### src/rtl/shared_reg_arbiter_pkg.sv
// Shared definitions for the two-requester arbiter: default widths,
// holding-register state encoding and requester index constants.
package shared_reg_arbiter_pkg;

  localparam int DATA_W_DEF = 10;
  localparam int CNT_W_DEF  = 8;

  typedef enum logic {
    EMPTY = 1'b0,
    FULL  = 1'b1
  } state_t;

  localparam logic REQ0 = 1'b0;
  localparam logic REQ1 = 1'b1;

endpackage

### src/rtl/shared_reg_arbiter_hold_reg10.sv
// Shared holding register: DATA_W bits, clears on reset, loads on the accept strobe.
module hold_reg10
  import shared_reg_arbiter_pkg::*;
#(
  parameter int DATA_W = DATA_W_DEF
) (
  input  logic              clk,
  input  logic              rst,
  input  logic              i_load,
  input  logic [DATA_W-1:0] i_data,
  output logic [DATA_W-1:0] o_data
);

  logic [DATA_W-1:0] r_data;

  always_ff @(posedge clk) begin
    if (rst) begin
      r_data <= '0;
    end else if (i_load) begin
      r_data <= i_data;
    end
  end

  assign o_data = r_data;

endmodule

### src/rtl/shared_reg_arbiter.sv
// Round-robin arbiter feeding one shared holding register with valid/ready
// handshakes on both sides and per-requester wrapping accept counters.
module shared_reg_arbiter
  import shared_reg_arbiter_pkg::*;
#(
  parameter int DATA_W = DATA_W_DEF,
  parameter int CNT_W  = CNT_W_DEF
) (
  input  logic              clk,
  input  logic              rst,
  input  logic              req0_valid,
  input  logic [DATA_W-1:0] req0_data,
  output logic              req0_ready,
  input  logic              req1_valid,
  input  logic [DATA_W-1:0] req1_data,
  output logic              req1_ready,
  output logic              out_valid,
  output logic [DATA_W-1:0] out_data,
  output logic              out_src,
  input  logic              out_ready,
  output logic [CNT_W-1:0]  cnt0,
  output logic [CNT_W-1:0]  cnt1
);

  state_t             r_state;
  logic               r_prio;
  logic               r_src;
  logic [CNT_W-1:0]   r_cnt0;
  logic [CNT_W-1:0]   r_cnt1;

  logic               w_can_accept;
  logic               w_grant0;
  logic               w_grant1;
  logic               w_acc0;
  logic               w_acc1;
  logic               w_load;
  logic               w_contested;
  logic [DATA_W-1:0]  w_ld_data;

  // The register frees up either when empty or when the consumer drains it this cycle.
  assign w_can_accept = (r_state == EMPTY) | out_ready;
  assign w_grant0     = req0_valid & (~req1_valid | (r_prio == REQ0));
  assign w_grant1     = req1_valid & (~req0_valid | (r_prio == REQ1));
  assign req0_ready   = ~rst & w_can_accept & w_grant0;
  assign req1_ready   = ~rst & w_can_accept & w_grant1;

  assign w_acc0      = req0_valid & req0_ready;
  assign w_acc1      = req1_valid & req1_ready;
  assign w_load      = w_acc0 | w_acc1;
  assign w_contested = req0_valid & req1_valid;
  assign w_ld_data   = w_acc1 ? req1_data : req0_data;

  always_ff @(posedge clk) begin
    if (rst) begin
      r_state <= EMPTY;
      r_prio  <= REQ0;
      r_src   <= REQ0;
      r_cnt0  <= '0;
      r_cnt1  <= '0;
    end else begin
      if (w_load) begin
        r_state <= FULL;
        r_src   <= w_acc1 ? REQ1 : REQ0;
        // Only a contested win hands priority to the loser.
        if (w_contested) begin
          r_prio <= w_acc0 ? REQ1 : REQ0;
        end
      end else if ((r_state == FULL) && out_ready) begin
        r_state <= EMPTY;
      end
      if (w_acc0) begin
        r_cnt0 <= r_cnt0 + CNT_W'(1);
      end
      if (w_acc1) begin
        r_cnt1 <= r_cnt1 + CNT_W'(1);
      end
    end
  end

  hold_reg10 #(
    .DATA_W (DATA_W)
  ) u_hold (
    .clk    (clk),
    .rst    (rst),
    .i_load (w_load),
    .i_data (w_ld_data),
    .o_data (out_data)
  );

  assign out_valid = (r_state == FULL);
  assign out_src   = r_src;
  assign cnt0      = r_cnt0;
  assign cnt1      = r_cnt1;

endmodule

### config.mk
export PLATFORM = ihp-sg13g2
export DESIGN_NAME = shared_reg_arbiter
export DESIGN_NICKNAME = d
export VERILOG_FILES = /design/src/rtl/shared_reg_arbiter_pkg.sv /design/src/rtl/shared_reg_arbiter_hold_reg10.sv /design/src/rtl/shared_reg_arbiter.sv
export SDC_FILE = /design/constraint.sdc
export NUM_CORES = 1
export LEC_CHECK = 0
export BUFFER_PORTS_ARGS = -buffer_cell sg13g2_buf_2
export CORE_MARGIN = 24
export CORE_UTILIZATION = 25
export DETAILED_ROUTE_END_ITERATION = 10
export REMOVE_ABC_BUFFERS = 1
export SKIP_CTS_REPAIR_TIMING = 1
export SLEW_MARGIN = 20
export SYNTH_ARGS = -nofsm -noshare
export SYNTH_HDL_FRONTEND = slang
export SYNTH_SLANG_ARGS = --single-unit
### constraint.sdc
create_clock -name clk -period 1.05 [get_ports clk]
set_input_delay 0.0525 -clock clk [delete_from_list [all_inputs] [get_ports clk]]
set_output_delay 0.0525 -clock clk [all_outputs]
set_load 0.02 [all_outputs]
Word-level counts from Yosys, hierarchy flattened
Index checks and enable logic that the tools add are counted.

Bits in registers: 29. Input port bits: 25. Output and inout bits: 30. Logic and storage cells: 33.

$add $sub $neg: 2. Mux-type cells: 5. Bitwise logic cells: 17. Reductions and logical operators: 3.

Operators by type and width (number): 8-bit by 1-bit adder with 8-bit output, second input constant (2); 10-bit 2-to-1 mux (1); 1-bit AND (8); 1-bit NOT (5); 1-bit 2-to-1 mux (4); 1-bit OR (4); 2-bit AND reduction (1); 2-bit nonzero test (1); 1-bit logical AND (1).

Longest topological paths before layout
Depth after elaboration: 7. Depth in mapped cells: 8.

Hierarchy
Synthesis repeated with hierarchy kept, for this count alone.

Cells, all modules: 164. Area, all modules: 2906.7 µm².

Modules (own cells, without submodules): shared_reg_arbiter (instances 1, cells each 120, area an instance 2050.3 µm²); hold_reg10 (instances 1, cells each 44, area an instance 856.4 µm²).

Worst setup path after synthesis
No wires, ideal clock.

Kind: flip-flop to flip-flop. From: register r_state (netlist: out_valid). To: register r_cnt1[7] (netlist: cnt1[7]). Library setup time: 0.122 ns. Arrival time: 0.906 ns. Slack: 0.022 ns. Cell stages (with the launch flop): 6. Path buffers: 1. Period minus slack after synthesis: 1.028 ns. Cells stage by stage: dfrbpq_1 nor2b_1 or4_1 buf_4 nor4_2 mux2_1.

Word-level cells in the longest chain between the ends: 5.

RTL lines: start: declaration (RTL line shared_reg_arbiter.sv:25) `state_t r_state;`; start signal: assignment (RTL line shared_reg_arbiter.sv:55) `r_state <= EMPTY;`; start signal: assignment (RTL line shared_reg_arbiter.sv:62) `r_state <= FULL;`; start signal: assignment (RTL line shared_reg_arbiter.sv:69) `r_state <= EMPTY;`; 1-bit NOT (RTL line shared_reg_arbiter.sv:41) `assign w_can_accept = (r_state == EMPTY) | out_ready;`; 1-bit OR (RTL line shared_reg_arbiter.sv:41); 1-bit AND (2 in series) (RTL line shared_reg_arbiter.sv:45) `assign req1_ready = ~rst & w_can_accept & w_grant1;`; 1-bit AND (RTL line shared_reg_arbiter.sv:48) `assign w_acc1 = req1_valid & req1_ready;`; end signal: assignment (RTL line shared_reg_arbiter.sv:75) `r_cnt1 <= r_cnt1 + CNT_W'(1);`; end: declaration (RTL line shared_reg_arbiter.sv:29) `logic [CNT_W-1:0] r_cnt1;`.

No other way between the ends. A chain may end at the register's enable or synchronous reset.

Worst setup path after layout
From: register r_prio. To: register r_cnt1[6] (netlist: cnt1[6]).

Word-level cells in the longest chain between the ends: 4.

RTL lines: start: declaration (RTL line shared_reg_arbiter.sv:26) `logic r_prio;`; start signal: assignment (RTL line shared_reg_arbiter.sv:66) `r_prio <= w_acc0 ? REQ1 : REQ0;`; 1-bit OR (RTL line shared_reg_arbiter.sv:43) `assign w_grant1 = req1_valid & (~req0_valid | (r_prio == REQ1));`; 1-bit AND (RTL line shared_reg_arbiter.sv:43); 1-bit AND (RTL line shared_reg_arbiter.sv:45); 1-bit AND (RTL line shared_reg_arbiter.sv:48).

No other way between the ends.

==> Flow_metrics.wiki <==
{| class="wikitable"
! Metric !! Value
|-
| Terminating pin of the worst hold path || u_hold.o_data[2]
|-
| RSZ-0062 raised after global routing || true
|-
| Maximum operating frequency || 963 MHz
|-
| Maximum count of clock buffers along a single path || 2
|-
| Critical Path Slowest Stage Cell || or4_1
|-
| Worst hold slack across all endpoints || 0.0124 ns
|-
| Number of placed I/O pins || 55
|-
| Number of clock buffers inserted by TritonCTS || 9
|-
| Clock latency on the worst-skew pair || 0.22 ns
|-
| Chip width || between 150 and 200 um
|-
| Number of global-route vias before repair || roughly 1,400
|-
| Number of warnings printed during yosys synthesis || 1
|-
| Post-Layout Cell Count || 276
|-
| Max VDD drop || 5.08 mV
|-
| Cell chosen for the clock root || buf_4
|-
| Number of antenna-violating nets in the routed design || 0
|-
| Maxcap violations || 0
|-
| Number of sinks on the clock net || 29
|-
| Post-synthesis xor/xnor area fraction || 2.04%
|-
| Synthesized area divided by synthesized cell count || 17.6 um^2
|-
| Combinational Power Share || 11.3%
|-
| CP cell instances || nor2b_2 > or4_1 > buf_1 > nor3_1 > mux2_1
|-
| Path depth of the worst reg2reg path || 5
|-
| Largest family of logic cells by synthesized area || simple AND/OR/NAND/NOR gates
|-
| Pins over their fanout limit || 0
|-
| Floorplan Core Area || between 10,000 and 15,000 um^2
|-
| Pin count of the biggest net entering global routing || 9
|-
| Final core utilization || 36.3%
|-
| Pre-CTS setup slack || -0.0133 ns
|-
| Net total in the final layout || 300
|-
| Detail-routed via count per cell || slightly above 5
|-
| Row Count || 27
|-
| Arrival time of the worst setup path || 1.15 ns
|-
| Power density over the cells || 620 nW/um^2
|-
| Clk network pwr share || 24.6%
|-
| Leakage component of the power || 452 nW
|-
| Syn-to-layout area delta || 38.6%
|-
| Port Buffers || 54
|-
| Internal power || approximately 2 mW
|-
| Clock skew || 0.00313 ns
|-
| Metal3 wire len || just under 3000 um
|-
| 1st-iter DRT viols || 84
|-
| Wire length on Metal4 || 21 um
|-
| Cell family contributing the most delay on the critical path || simple AND/OR/NAND/NOR gates
|-
| Final weighted congestion in routability-driven placement || approximately 0.52
|-
| Post-synthesis compound-gate area fraction || 14.8%
|-
| Area share of and/or/nand/nor cells after synthesis || 18.7%
|-
| Final-layout setup total negative slack || 0 ns
|-
| Most common cell after layout, fill and taps aside || buf_2
|-
| Buffer and inverter count on the worst path || 1
|-
| Final Hold Viols || 0
|-
| Inst Count DP || 254
|-
| Number of setup violations in the final report || 0
|-
| Total gr overflow || 0
|-
| Worst-case headroom to the max-slew limit || 91.6%
|-
| Summed instance area of the synthesized netlist || between 2000 and 3000 um^2
|-
| Final worst-path cycle share || 98.9%
|-
| Fraction of final layout cells with drive strength greater than 1 || 29.7%
|-
| DPL Wire Length || 4950 um
|-
| Commonest cells after routing, fill and taps aside || buf_2, tiehi, dfrbpq_1
|-
| TritonCTS clock tree || done
|-
| Worst reg2reg startpoint || r_prio
|-
| Register-to-register setup slack || about 0.012 ns
|-
| Total of flip-flops plus latches after synthesis || 29
|-
| Metal2 routed wirelength after detailed routing || 3450 um
|-
| Start point of the worst hold path || req1_data[2]
|-
| Number of max-slew violations in the final report || 0
|-
| Well tap count || 0
|-
| Critical path launch point || r_prio
|-
| Clock-pin slew reported for the worst setup and hold paths after clock tree synthesis || 0.04 ns
|-
| Min setup slack post-route || 0.0117 ns
|-
| Drt drc || 0
|-
| Multiplexer area fraction after synthesis || under 10%
|-
| Worst setup path class || flip-flop to flip-flop
|-
| First-pass iteration count of the detailed router || 4
|-
| Gr usage total || 3.66%
|-
| Transition at the pin with the smallest max-transition slack || 0.210 ns
|-
| Slowest Stage Delay on Critical Path || around 0.28 ns
|-
| Capturing point of the worst reg2reg path || cnt1[6]
|-
| Post-synthesis instance total || 162
|-
| Result of the run || finished clean
|-
| Maximum level of the CTS H-tree || 3
|-
| Critical path data required time || 1.16 ns
|-
| Path category of the worst min-delay check || primary input to flip-flop
|-
| Crit path max fanout || 5
|-
| Average wire per standard cell || 23.4 um
|-
| Die boundary height || around 150 um
|-
| Filler Cells Inserted || a little over 700
|-
| Die area || between 20,000 and 25,000 um^2
|-
| Global-route wire length before repair || 9260 um
|-
| Sequential cell area fraction in the yosys report || roughly 50%
|-
| Number of antenna violations at the first check in global routing || 0
|-
| Switching share of power || 17.9%
|-
| Total inserted antenna cells || 0
|-
| Kind of capture point of the worst setup path || flip-flop
|-
| Effective utilization at floorplan || 26.2%
|-
| Crit path launch type || flip-flop
|-
| Hold Path Stages || 3
|-
| Total Routed Length || 6460 um
|-
| Final critical delay including setup and external delays || 1.04 ns
|-
| Sequential fraction of design power || 64.1%
|-
| Vias post-DR || 1,401
|-
| Unique masters post-synth || 29
|-
| Net Switching || roughly 0.44 mW
|}
tightest hold or removal path, cell delays in order:
cell and delay [ns]:
buf_2 0.06, inv_1 0.03, a221oi_1 0.06
layout make-up:
type                       instances  area, um^2  area share, %
multi-input combinational        104        1110           28.1
tie                               29         210           5.33
inverter                          18         111           2.80
clock inverter                     3        16.3          0.414
clock buffer                       9         131           3.31
timing repair buffer              84         942           23.9
sequential                        29        1430           36.1
registers in the layout (all words and copies together) (netlist names):
signal         flops
out_valid          1
cnt1               8
cnt0               8
out_src            1
r_prio             1
u_hold.o_data     10
routing by layer:
layer	part of all wire, %	GRT usage [%]	vias to the layer above
Metal1	-	-	780
Metal2	53	8.79	611
Metal3	46	6.14	10
Metal4	0.33	0	0
Metal5	0	0	-
how the worst max path moves through the flow:
stage                     slack [ns]  cells after the start                to
after CTS                      -0.02                      7  u_hold.o_data[2]
after floorplan                -0.26                      5           cnt0[6]
after detailed placement       -0.01                      7  u_hold.o_data[2]
after global placement          0.05                      5           cnt1[3]
final                           0.01                      5           cnt1[6]
after global routing           -0.03                      7  u_hold.o_data[2]
Yosys cell counts (all sizes together):
cell type  instances  area share [%]
nor4               2             1.5
nand3b             1            0.45
xnor2              3             1.5
buf               10             7.8
and2               1            0.32
nand2b             2            0.64
nand3              3            0.96
inv               18             3.9
and4               1            0.51
nor2              10             2.5
nor2b              6             2.0
or4                1            0.51
or3                7             3.1
a21o               1            0.45
dfrbpq            29              50
tiehi              1            0.25
a21oi             21             6.7
nand4              3             1.1
a221oi            10             5.1
xor2               1            0.51
nand2             17             4.3
o21ai              8             2.5
nor3               2            0.64
mux2               4             2.5
power by group through the flow:
| stage | clock network (mW) | logic, mW | registers (mW) |
|---|---|---|---|
| detailed placement | 0 | 0.233 | 1.58 |
| floorplan | 0 | 0.0806 | 1.60 |
| finish | 0.602 | 0.276 | 1.57 |
| global placement | 0 | 0.230 | 1.58 |
| CTS | 0.624 | 0.235 | 1.57 |
| global route | 0.680 | 0.303 | 1.57 |
cell families after synthesis:
group / after synthesis
compound gates: 40
xor+xnor: 4
buf+inv: 28
flops: 29
mux: 4
other cells: 1
simple gates: 56
through the flow:
step                      power, mW  instance area (um^2)
after floorplan                1.69                  2830
after global placement         1.81                  3530
after detailed placement       1.82                  3530
after CTS                      2.43                  3680
after global routing           2.55                  3950
final                          2.45                  3950
Note: power is estimated with default switching activity, not from simulation.
